## src/rtl/masked_rand_gen.sv

```systemverilog
// masked_rand_gen: xorshift32-fed buffer handing out HPC1 refresh (r) and pair (p) masks over valid/ready
module masked_rand_gen #(
   parameter int          NUM_SHARES   = 2,
   parameter int          BIT_WIDTH    = 8,
   parameter int          NUM_MULS     = 1,
   parameter logic [31:0] SEED_DEFAULT = 32'h00000001,
   localparam int         NUM_QUAD     = NUM_SHARES * (NUM_SHARES - 1) / 2,
   localparam int         W_R          = NUM_MULS * NUM_SHARES * BIT_WIDTH,
   localparam int         W_P          = NUM_MULS * NUM_QUAD * BIT_WIDTH
) (
   input  logic           in_clock,
   input  logic           in_reset,
   input  logic [31:0]    in_seed,
   input  logic           in_seed_valid,
   output logic [W_R-1:0] out_r,
   output logic [W_P-1:0] out_p,
   output logic           out_valid,
   input  logic           in_ready
);
   localparam int NUM_WORDS = (W_R + W_P + 31) / 32;
   localparam int CW = $clog2(NUM_WORDS + 1);
   localparam logic [CW-1:0] FULL = CW'(NUM_WORDS);

   logic [31:0] x_q, x_d, s1, s2, x_next;
   logic [CW-1:0] count_q, count_d, wr_idx;
   logic [NUM_WORDS*32-1:0] buf_q, buf_d;
   logic valid_q, valid_d;
   logic fire;

   assign s1     = x_q ^ (x_q << 13);
   assign s2     = s1 ^ (s1 >> 17);
   assign x_next = s2 ^ (s2 << 5);
   assign fire   = valid_q & in_ready;
   assign wr_idx = fire ? '0 : count_q;

   // reseed beats fire beats fill; a full, stalled buffer freezes the PRNG
   always_comb begin
      x_d     = x_q;
      count_d = count_q;
      buf_d   = buf_q;
      if (in_seed_valid) begin
         x_d     = (in_seed == 32'd0) ? 32'h2545F491 : in_seed;
         count_d = '0;
      end else if (fire || count_q != FULL) begin
         x_d     = x_next;
         count_d = wr_idx + CW'(1);
         for (int w = 0; w < NUM_WORDS; w++)
            if (wr_idx == CW'(w)) buf_d[w*32 +: 32] = x_next;
      end
      valid_d = (count_d == FULL);
   end

   // state registers; reset drops any partial or pending set
   always_ff @(posedge in_clock or negedge in_reset) begin
      if (!in_reset) begin
         x_q     <= SEED_DEFAULT;
         count_q <= '0;
         buf_q   <= '0;
         valid_q <= 1'b0;
      end else begin
         x_q     <= x_d;
         count_q <= count_d;
         buf_q   <= buf_d;
         valid_q <= valid_d;
      end
   end

   assign out_r     = buf_q[W_R-1:0];
   assign out_p     = buf_q[W_R +: W_P];
   assign out_valid = valid_q;
endmodule

```

## config.mk

```make
export PLATFORM = ihp-sg13g2
export DESIGN_NAME = masked_rand_gen
export DESIGN_NICKNAME = d
export VERILOG_FILES = /design/src/rtl/masked_rand_gen.sv
export SDC_FILE = /design/constraint.sdc
export NUM_CORES = 1
export LEC_CHECK = 0
export ABC_AREA = 1
export BUFFER_PORTS_ARGS = -buffer_cell sg13g2_buf_2
export CAP_MARGIN = 20
export CORE_UTILIZATION = 35
export DETAILED_ROUTE_END_ITERATION = 10
export PLACE_DENSITY_LB_ADDON = 0.2
export SLEW_MARGIN = 15
export SYNTH_ARGS = -nofsm -noshare
export SYNTH_HDL_FRONTEND = slang
export SYNTH_SLANG_ARGS = --single-unit
```

## constraint.sdc

```tcl
create_clock -name in_clock -period 1.1 [get_ports in_clock]
set_input_delay 0.055 -clock in_clock [delete_from_list [all_inputs] [get_ports in_clock]]
set_output_delay 0.055 -clock in_clock [all_outputs]
set_load 0.005 [all_outputs]
```

==> results of run 1 <==
==> cell usage in the layout, fill, tap and decap left out <==
| master | instances |
|---|---|
| inv_1 | 29 |
| a21oi_1 | 15 |
| buf_1 | 53 |
| a21oi_2 | 2 |
| nor2_1 | 31 |
| nor2b_2 | 1 |
| buf_4 | 2 |
| buf_2 | 72 |
| nor2b_1 | 16 |
| buf_8 | 17 |
| or2_1 | 1 |
| nand2_2 | 6 |
| dfrbpq_2 | 3 |
| dlygate4sd3_1 | 25 |
| a22oi_1 | 5 |
| nand2_1 | 100 |
| nand2b_1 | 2 |
| and2_1 | 6 |
| xor2_1 | 16 |
| nor2_2 | 10 |
| o21ai_1 | 21 |
| inv_2 | 1 |
| nand3_1 | 19 |
| dfrbpq_1 | 54 |
| xnor2_1 | 46 |
==> area by class of cell <==
type,count,area (um^2),share of cell area [%]
Clock buffer,17,392,5.10
Clock inverter,7,38.1,0.496
Inverter,23,127,1.65
Multi-Input combinational cell,297,2850,37.0
Sequential cell,57,2800,36.4
Timing Repair Buffer,152,1480,19.3
==> routing by layer <==
metal | global-route usage, % | part of all wire [%] | vias up
Metal5 | 0 | 0.065 | -
Metal2 | 18.1 | 55 | 1305
Metal3 | 11.8 | 43 | 48
Metal4 | 0 | 1.9 | 4
Metal1 | - | - | 1591
==> registers in the layout (all words and copies together), names as in the netlist <==
name and count:
count_q 1, x_q 32, buf_q 24
==> final timing paths <==
| check | start | end | slack [ns] | cells past startpoint |
|---|---|---|---|---|
| max | x_q[18]$_DFFE_PN0P_ | buf_q[19]$_DFFE_PN0P_ | 0.06 | 5 |
| min | in_seed[13] | x_q[13]$_DFFE_PN0P_ | 0.08 | 6 |
| min in group asynchronous | in_reset | x_q[8]$_DFFE_PN0P_ | 0.35 | 2 |
| min reg2reg | buf_q[1]$_DFFE_PN0P_ | buf_q[1]$_DFFE_PN0P_ | 0.30 | 2 |
| max in group asynchronous | in_reset | x_q[11]$_DFFE_PN0P_ | 0.44 | 3 |
| max reg2reg | x_q[18]$_DFFE_PN0P_ | buf_q[19]$_DFFE_PN0P_ | 0.06 | 5 |
==> stage by stage <==
| stage | instances | util [%] | setup slack [ns] |
|---|---|---|---|
| after floorplan | 389 | - | 0.184 |
| after global placement | 494 | 42.0 | 0.00235 |
| after detailed placement | 494 | 42.0 | -0.00943 |
| after CTS | 546 | 47.3 | 0.0326 |
| after global routing | 553 | 47.9 | -0.0114 |
| final | 553 | 47.9 | 0.0565 |
==> kinds of logic after synthesis <==
family                 count (synthesis)
flip-flops                            57
AO/OA/AOI/OAI                         43
XOR/XNOR                              62
buffers and inverters                 35
AND/OR/NAND/NOR                      192
==> critical path: cells and delay by family (launching register included) <==
kind            cells  cell delay (ns)
simple gates        1             0.10
xor+xnor            3             0.53
compound gates      1             0.05
flops               1             0.22
==> repair_timing <==
action | CTS | global route
resized for setup | 0 | 12
hold buffers | 25 | 0
hold endpoints to repair | 27 | 0
endpoints found under the setup margin | 2 | 19
setup buffers | 3 | 7
pin swaps | 1 | 12
==> results.md, run 1 <==
* Mux contribution to synthesized area at 0%
* Gr ovfl total at 0
* Post-route design area at 0.00769 mm^2
* Period minus WS final at 1.04 ns
* # fillers at 970
* Most numerous cell in the Yosys netlist: nand2_1
* Largest net degree at the start of global routing at 17
* Clk_skew at around 0.0028 ns
* Syn Std Cell Area at 0.00585 mm^2
* Share of cells above drive strength 1 at 20.6%
* Crit Path Category: reg -> reg
* DPL Wire Length at 11.1 mm
* Detail Route Antenna Nets at 0
* WL Metal2 at 7.69 mm
* Skew-Pair Late Insertion Delay at roughly 0.33 ns
* Die area at 0.0270 mm^2
* Clock Tree Buf Depth at 2
* Num ports at 61
* Clock transition at path regs at around 0.030 ns
* Most used cell, CP: xnor2_1
* Compound-cell area share of the yosys netlist at 7.01%
* Post-synth top flop: dfrbpq_1
* DRT iter0 DRCs at 130
* Largest fanout on the critical path at 3
* Sequential fraction of the synthesis area at 47.8%
* H-tree Lvls at 4
* Worst hold-check path type: in -> reg
* Die H at 164 um
* Crit-path cells: xnor2_1 > xnor2_1 > xnor2_1 > nand2_1 > o21ai_1
* Max-fanout violation count at 1
* Number of max-cap violations at 0
* CTS tree: built
* Yosys top cell by area: dfrbpq_1
* Number of port buffers at 60
* Xor-xnor portion of the synthesized cell area at around 15%
* Worst Path Required at 1.30 ns
* Largest family of logic cells by synthesized area: simple AND/OR/NAND/NOR gates
* Hold_ws at 0.0832 ns
* DP Area at 0.00674 mm^2
* Synth Net Count at about 430
* Synthesis Warnings at 1
* Area of the core at 0.0160 mm^2
* Top post-synthesis cells by count: nand2_1, dfrbpq_1, xnor2_1
* Initial Util at 36.4%
* Area Overhead vs Synth at 31.4%
* Vias in the first global route at about 3200
* WL Metal3 at 5.94 mm
* Num rows at 33
* WL Metal4 at between 200 and 300 um
* Die Wd at 164 um
* Top-area cell type share of the netlist area at 47.8%
* Worst Tran Pin Value at 0.236 ns
* DRC at 0
* Setup TNS at 0 ns
* Hold Violations, Final at 0
* Tap Cells at 0
* Synth cell types at 21
* Nets at 584
* Setup violators final at 0
* Max-slew headroom at 90.6%
* Initial DRT Pass Iterations at 4
* Root Buffer: buf_4
* #FFs+latches synth at 57
* Syn avg cell area at 15.0 um^2
* Fin. max-slew vios at 0
* DR WL/cell at around 25 um
* CP endpoint kind: register
* Total track usage at 7.30%
* Detailed-route wire length at about 14 mm
* Vias per cell at 5.33
* GP Congestion at 0.478
* Outcome: finished with violations
* CP max stage delay at between 0.2 and 0.25 ns
* CP Launch Type: register
* DR vias at 2948
* N_diodes at 0
* Final Cycle Share at 94.9%
* Max Clk Rate at 958 MHz
* CTS Sinks at 57
* TritonCTS Buffers at 17
* Cells after Synth at between 300 and 400
* Post-synthesis simple-gate area fraction at 25.9%
* First-pass GRT wire length at about 21 mm
* Initial antenna violation count at 0
* Failing checks: max-fanout violations
* Arrival time worst endpoint at 1.24 ns
* Critical path's slowest cell: dfrbpq_1
* Most area-consuming cells after synthesis: dfrbpq_1, nand2_1, xnor2_1
Power of run 1 is not shown: default switching activity piles up to over one toggle a cycle in this logic, so the estimate is an artifact.
==> run 2: changes to the inputs <==
--- a/config.mk
+++ b/config.mk
@@ -8,7 +8,7 @@
 export ABC_AREA = 1
 export BUFFER_PORTS_ARGS = -buffer_cell sg13g2_buf_2
 export CAP_MARGIN = 20
-export CORE_UTILIZATION = 35
+export CORE_UTILIZATION = 50
 export DETAILED_ROUTE_END_ITERATION = 10
 export PLACE_DENSITY_LB_ADDON = 0.2
 export SLEW_MARGIN = 15
==> results.md, run 2 (synthesis results as in run 1) <==
* Crit-path cells: xnor2_1 > xnor2_1 > buf_1 > xor2_1 > nand2_2 > o21ai_1
* Fin. max-slew vios at 0 (unchanged)
* Worst Tran Pin Value at 0.231 ns (-0.00496 ns)
* Most flop-heavy register: x_q
* Regs by FF count: x_q (32), buf_q (24), count_q (1)
* Most used cell, CP: xnor2_1
* Gr ovfl total at 0 (unchanged)
* Num rows at 28 (-15%)
* Tap Cells at 0 (unchanged)
* Vias in the first global route at 3077 (-3.2%)
* Arrival time worst endpoint at 1.28 ns (+0.04 ns)
* DPL Wire Length at 10.0 mm (-9.2%)
* Initial antenna violation count at 0 (unchanged)
* Share of cells above drive strength 1 at 20.1% (-0.54 points)
* Num ports at 61 (unchanged)
* Clock transition at path regs at 0.03 ns (about the same)
* Clock Tree Buf Depth at 2 (unchanged)
* Post-route design area at 0.00768 mm^2 (about the same)
* N_diodes at 0 (unchanged)
* Crit Path Category: reg -> reg
* Most common cell after layout, fill and taps aside: nand2_1
* Hold Violations, Final at 0 (unchanged)
* Number of port buffers at 60 (unchanged)
* Number of max-cap violations at 0 (unchanged)
* Initial DRT Pass Iterations at 4 (unchanged)
* Detail Route Antenna Nets at 0 (unchanged)
* H-tree Lvls at 4 (unchanged)
* Period minus WS final at 1.08 ns (+0.0352 ns)
* DRC at 0 (unchanged)
* GP Congestion at 0.502 (+5.2%)
* Placed cells at 490 (-0.81%)
* Final Cycle Share at 98.1% (+3.2 points)
* Utilization after layout at 67.5% (+20 points)
* Max Clk Rate at 927 MHz (-3.3%)
* Max-slew headroom at 90.8% (+0.20 points)
* DP Area at 0.00673 mm^2 (-0.16%)
* First-pass GRT wire length at 19.8 mm (-7.0%)
* DRT iter0 DRCs at 146 (+12%)
* Setup violators final at 0 (unchanged)
* CP endpoint kind: register
* Final cell count without fillers at 548 (-0.90%)
* Area Overhead vs Synth at 31.4% (about the same)
* Root Buffer: buf_4
* Skew-Pair Late Insertion Delay at 0.33 ns (about the same)
* CTS tree: built
* Largest net degree at the start of global routing at 17 (unchanged)
* Vias per cell at 5.45 (+2.2%)
* CTS Sinks at 57 (unchanged)
* Multi-input gate area at 0.00284 mm^2 (-0.13%)
* Most frequent cells in the layout: nand2_1, buf_2, dfrbpq_1
* Total track usage at 8.89% (+1.6 points)
* Critical path's slowest cell: dfrbpq_2
* Max-fanout violation count at 1 (unchanged)
* DR WL/cell at 23.6 um (-6.3%)
* Largest fanout on the critical path at 2 (-1)
* Die H at 143 um (-13%)
* CP max stage delay at 0.20 ns (-0.02 ns)
* Die Wd at 143 um (-13%)
* # fillers at 578 (-40%)
* Max reg flops at 32 (unchanged)
* Initial Util at 51.4% (+15 points)
* Worst Path Required at 1.30 ns (about the same)
* Failing checks: max-fanout violations
* Outcome: finished with violations
* Register area at 0.00280 mm^2 (about the same)
* Area of the core at 0.0114 mm^2 (-29%)
* CP Launch Type: register
* Setup TNS at 0 ns (unchanged)
* Clk_skew at 0.00422 ns (+0.00143 ns)
* Nets at 579 (-0.86%)
* TritonCTS Buffers at 17 (unchanged)
* Detailed-route wire length at 12.9 mm (-7.2%)
* DR vias at 2985 (+1.3%)
* Worst hold-check path type: in -> async
* Die area at 0.0205 mm^2 (-24%)
[run 2: cell count changes in the layout (fill, tap and decap cells not counted)]
| cell | delta |
|---|---|
| nor2_1 | +3 |
| nand2_1 | -2 |
| nand2_2 | +2 |
| nor2_2 | -3 |
| buf_2 | -3 |
| dlygate4sd3_1 | +3 |
| dfrbpq_1 | +1 |
| buf_8 | +1 |
| buf_1 | -6 |
| dfrbpq_2 | -1 |
[run 2: final timing paths]
| path | endpoint | startpoint | slack, ns | depth (start not counted) |
|---|---|---|---|---|
| max in group asynchronous | buf_q[21]$_DFFE_PN0P_ | in_reset | 0.75 | 3 |
| min reg2reg | buf_q[1]$_DFFE_PN0P_ | buf_q[1]$_DFFE_PN0P_ | 0.30 | 2 |
| max | buf_q[11]$_DFFE_PN0P_ | x_q[15]$_DFFE_PN0P_ | 0.02 | 6 |
| min | x_q[8]$_DFFE_PN0P_ | in_reset | 0.006 | 1 |
| min in group in_clock | x_q[18]$_DFFE_PN0P_ | in_seed[18] | 0.09 | 6 |
| max reg2reg | buf_q[11]$_DFFE_PN0P_ | x_q[15]$_DFFE_PN0P_ | 0.02 | 6 |
[run 2: routing by layer]
metal	routed length [um]	part of all wire (%)	vias to the layer above	GRT usage [%]
Metal4	554	4.3	0	0.386
Metal3	5260	41	66	13.2
Metal5	0	0	-	0
Metal1	-	-	1584	-
Metal2	7090	55	1335	23.2
[run 2: final cells by class]
cell class,count,share of cell area (%)
inverter,23,1.65
clock buffer,17,5.10
multi-input combinational,297,37.0
timing repair buffer,147,19.3
sequential,57,36.4
clock inverter,7,0.496
[run 2: worst max-delay path: cells and delay by family, from the launching register on]
| family | cells | cell delay, ns |
|---|---|---|
| flip-flops | 1 | 0.20 |
| AO/OA/AOI/OAI | 1 | 0.04 |
| AND/OR/NAND/NOR | 1 | 0.08 |
| buffers and inverters | 1 | 0.12 |
| XOR/XNOR | 3 | 0.51 |
[run 2: per-stage QoR]
stage               hold WS (ns)  setup slack, ns
floorplan                  0.152            0.184
global placement           0.261           0.0735
detailed placement         0.264           0.0473
CTS                      0.00360           0.0337
global route             0.00886          -0.0245
finish                   0.00644           0.0213
[run 2: what timing repair did]
item,in CTS,in global routing
hold buffers,28,0
hold endpoints to repair,24,0
resized for setup,0,8
setup buffers,0,6
endpoints found under the setup margin,0,15
Power of run 2 is left out for the same reason.
==> run 3: changes to the inputs <==
--- a/config.mk
+++ b/config.mk
@@ -6,6 +6,7 @@
 export NUM_CORES = 1
 export LEC_CHECK = 0
 export ABC_AREA = 1
+export ABC_CLOCK_PERIOD_IN_PS = 1300
 export BUFFER_PORTS_ARGS = -buffer_cell sg13g2_buf_2
 export CAP_MARGIN = 20
 export CORE_UTILIZATION = 50
==> constraint.sdc (replaced) <==
create_clock -name in_clock -period 1.3 [get_ports in_clock]
set_input_delay 0 -clock in_clock [delete_from_list [all_inputs] [get_ports in_clock]]
set_output_delay 0 -clock in_clock [all_outputs]
set_load 0.005 [all_outputs]
==> results.md, run 3 (synthesis results as in run 1) <==
* Die Wd at 143 um (unchanged)
* Final Cycle Share at 86.6% (-11 points)
* Largest net degree at the start of global routing at 17 (unchanged)
* Vias per cell at 5.63 (+3.4%)
* # fillers at 595 (+2.9%)
* CTS Sinks at 57 (unchanged)
* Final cell count without fillers at 529 (-3.5%)
* H-tree Lvls at 4 (unchanged)
* Clock Tree Buf Depth at 2 (unchanged)
* N_diodes at 0 (unchanged)
* Utilization after layout at 65.8% (-1.7 points)
* Hold Violations, Final at 0 (unchanged)
* GP Congestion at 0.500 (-0.48%)
* Max Clk Rate at 888 MHz (-4.2%)
* First-pass GRT wire length at 20.3 mm (+2.5%)
* Die H at 143 um (unchanged)
* Post-route design area at 0.00749 mm^2 (-2.5%)
* Reg2reg start: x_q[10]$_DFFE_PN0P_
* Register-to-Register Path Depth at 5 (-1)
* Area Overhead vs Synth at 28.1%
* Initial DRT Pass Iterations at 4 (unchanged)
* DRC at 0 (unchanged)
* Critical path's slowest cell: dfrbpq_1
* Detail Route Antenna Nets at 0 (unchanged)
* Fin. max-slew vios at 0 (unchanged)
* Most used cell, CP: xnor2_1
* DR WL/cell at 24.8 um (+5.4%)
* Number of max-cap violations at 0 (unchanged)
* Fin worst setup slack at 0.174 ns (+0.152 ns)
* DR vias at 2979 (-0.20%)
* Initial Util at 51.4% (unchanged)
* Setup TNS at 0 ns (unchanged)
* Setup bufs post-CTS at 0 (unchanged)
* Clock transition at path regs at 0.03 ns (about the same)
* Arrival time worst endpoint at 1.33 ns (+0.05 ns)
* Worst Tran Pin Value at 0.305 ns (+0.0741 ns)
* Worst hold-check path type: in -> reg
* Die area at 0.0205 mm^2 (unchanged)
* DP Area at 0.00659 mm^2 (-2.1%)
* Initial antenna violation count at 0 (unchanged)
* Reg2reg end: buf_q[11]$_DFFE_PN0P_
* Hold_ws at 0.0265 ns (+0.0200 ns)
* Hold Startpoint: in_seed[16]
* Tap Cells at 0 (unchanged)
* R2R setup slack at 0.17 ns (+0.15 ns)
* DPL Wire Length at 10.3 mm (+2.7%)
* CTS tree: built
* Period minus WS final at 1.13 ns (+0.0476 ns)
* Max-slew headroom at 87.8% (-3.0 points)
* Crit Path Category: reg -> reg
* Most flop-heavy register: x_q
* Hold Path End: x_q[16]$_DFFE_PN0P_
* Failing checks: max-fanout violations
* Root Buffer: buf_4
* Share of cells above drive strength 1 at 18.1% (-1.9 points)
* CP max stage delay at 0.24 ns (+0.04 ns)
* Leakage at between 200 and 300 nW
* Clk_skew at 0.00592 ns (+0.00170 ns)
* Crit-path cells: xnor2_1 > xnor2_1 > xor2_1 > nand2_1 > o21ai_1
* Most common cell after layout, fill and taps aside: nand2_1
* Largest fanout on the critical path at 4 (+2)
* Hold depth at 6
* CP Launch Type: register
* RSZ-0062 raised after global routing: false
* CP endpoint kind: register
* Largest vdd supply drop at 15.3 mV
* Vias in the first global route at 3080 (+0.097%)
* Total track usage at 9.15% (+0.26 points)
* Regs by FF count: x_q (32), buf_q (24), count_q (1)
* Area of the core at 0.0114 mm^2 (unchanged)
* Num ports at 61 (unchanged)
* Max reg flops at 32 (unchanged)
* TritonCTS Buffers at 17 (unchanged)
* Most frequent cells in the layout: nand2_1, buf_2, dfrbpq_1
* Outcome: finished with violations
* Worst Path Required at 1.51 ns (+0.21 ns)
* Gr ovfl total at 0 (unchanged)
* Max-fanout violation count at 1 (unchanged)
* Num rows at 28 (unchanged)
* DRT iter0 DRCs at 246 (+68%)
* Number of port buffers at 60 (unchanged)
* Pre-CTS WS at 0.171 ns (+0.124 ns)
* Nets at 560 (-3.3%)
* Detailed-route wire length at 13.1 mm (+1.7%)
* Tot Pwr at 9.80 mW
* PwrDens at 1310 mW/mm^2
* Placed cells at 476 (-2.9%)
* CP Launch Point: x_q[10]$_DFFE_PN0P_
* Skew-Pair Late Insertion Delay at 0.33 ns (about the same)
* Setup violators final at 0 (unchanged)
-- run 3: changes by cell type in the layout (fill, tap and decap cells not counted), sizes merged --
cell	before	now
buf	136	116
dlygate4sd3	28	29
-- run 3: how the worst max path moves through the flow --
stage | end | slack, ns | cells past startpoint
2_1_floorplan | buf_q[8]$_DFFE_PN0P_ | 0.38 | 5
3_3_place_gp | buf_q[11]$_DFFE_PN0P_ | 0.16 | 5
3_5_place_dp | buf_q[5]$_DFFE_PN0P_ | 0.17 | 5
4_1_cts | buf_q[5]$_DFFE_PN0P_ | 0.17 | 5
5_1_grt | buf_q[5]$_DFFE_PN0P_ | 0.06 | 5
6_report | buf_q[11]$_DFFE_PN0P_ | 0.17 | 5
-- run 3: area by class of cell --
class	count	area [um^2]	share of cell area, %
flip-flops and latches	57	2790	37.3
inverters	23	127	1.70
repair buffers	128	1320	17.6
multi-input cells	297	2830	37.7
clock inverters	7	38.1	0.509
clock buffers	17	392	5.23
-- run 3: report_power, final --
part | total, mW | switching [mW] | internal, mW
clock | 1.47 | 0.531 | 0.941
sequential | 4.09 | 0.452 | 3.63
combinational | 4.24 | 2.31 | 1.93
total | 9.80 | 3.29 | 6.50
-- run 3: worst max-delay path, delay by kind of cell (launching register included) --
family / cells / cell delay [ns]
and+or+nand+nor: 1 / 0.10
AOI/OAI and AO/OA: 1 / 0.05
xor gates and xnor gates: 3 / 0.61
DFF: 1 / 0.24
-- run 3: metal layers --
metal | up-vias | global-route usage (%) | routed length, um
Metal1 | 1546 | - | -
Metal2 | 1344 | 24.7 | 7180
Metal3 | 86 | 13.0 | 5240
Metal4 | 3 | 0.227 | 669
Metal5 | - | 0 | 39
-- run 3: timing repair --
action                                 in CTS  in global routing
gates resized for setup                     0                  0
endpoints found under the hold margin      27                  0
hold buffers                               29                  0
No activity file was read; power rests on OpenSTA's default activity.
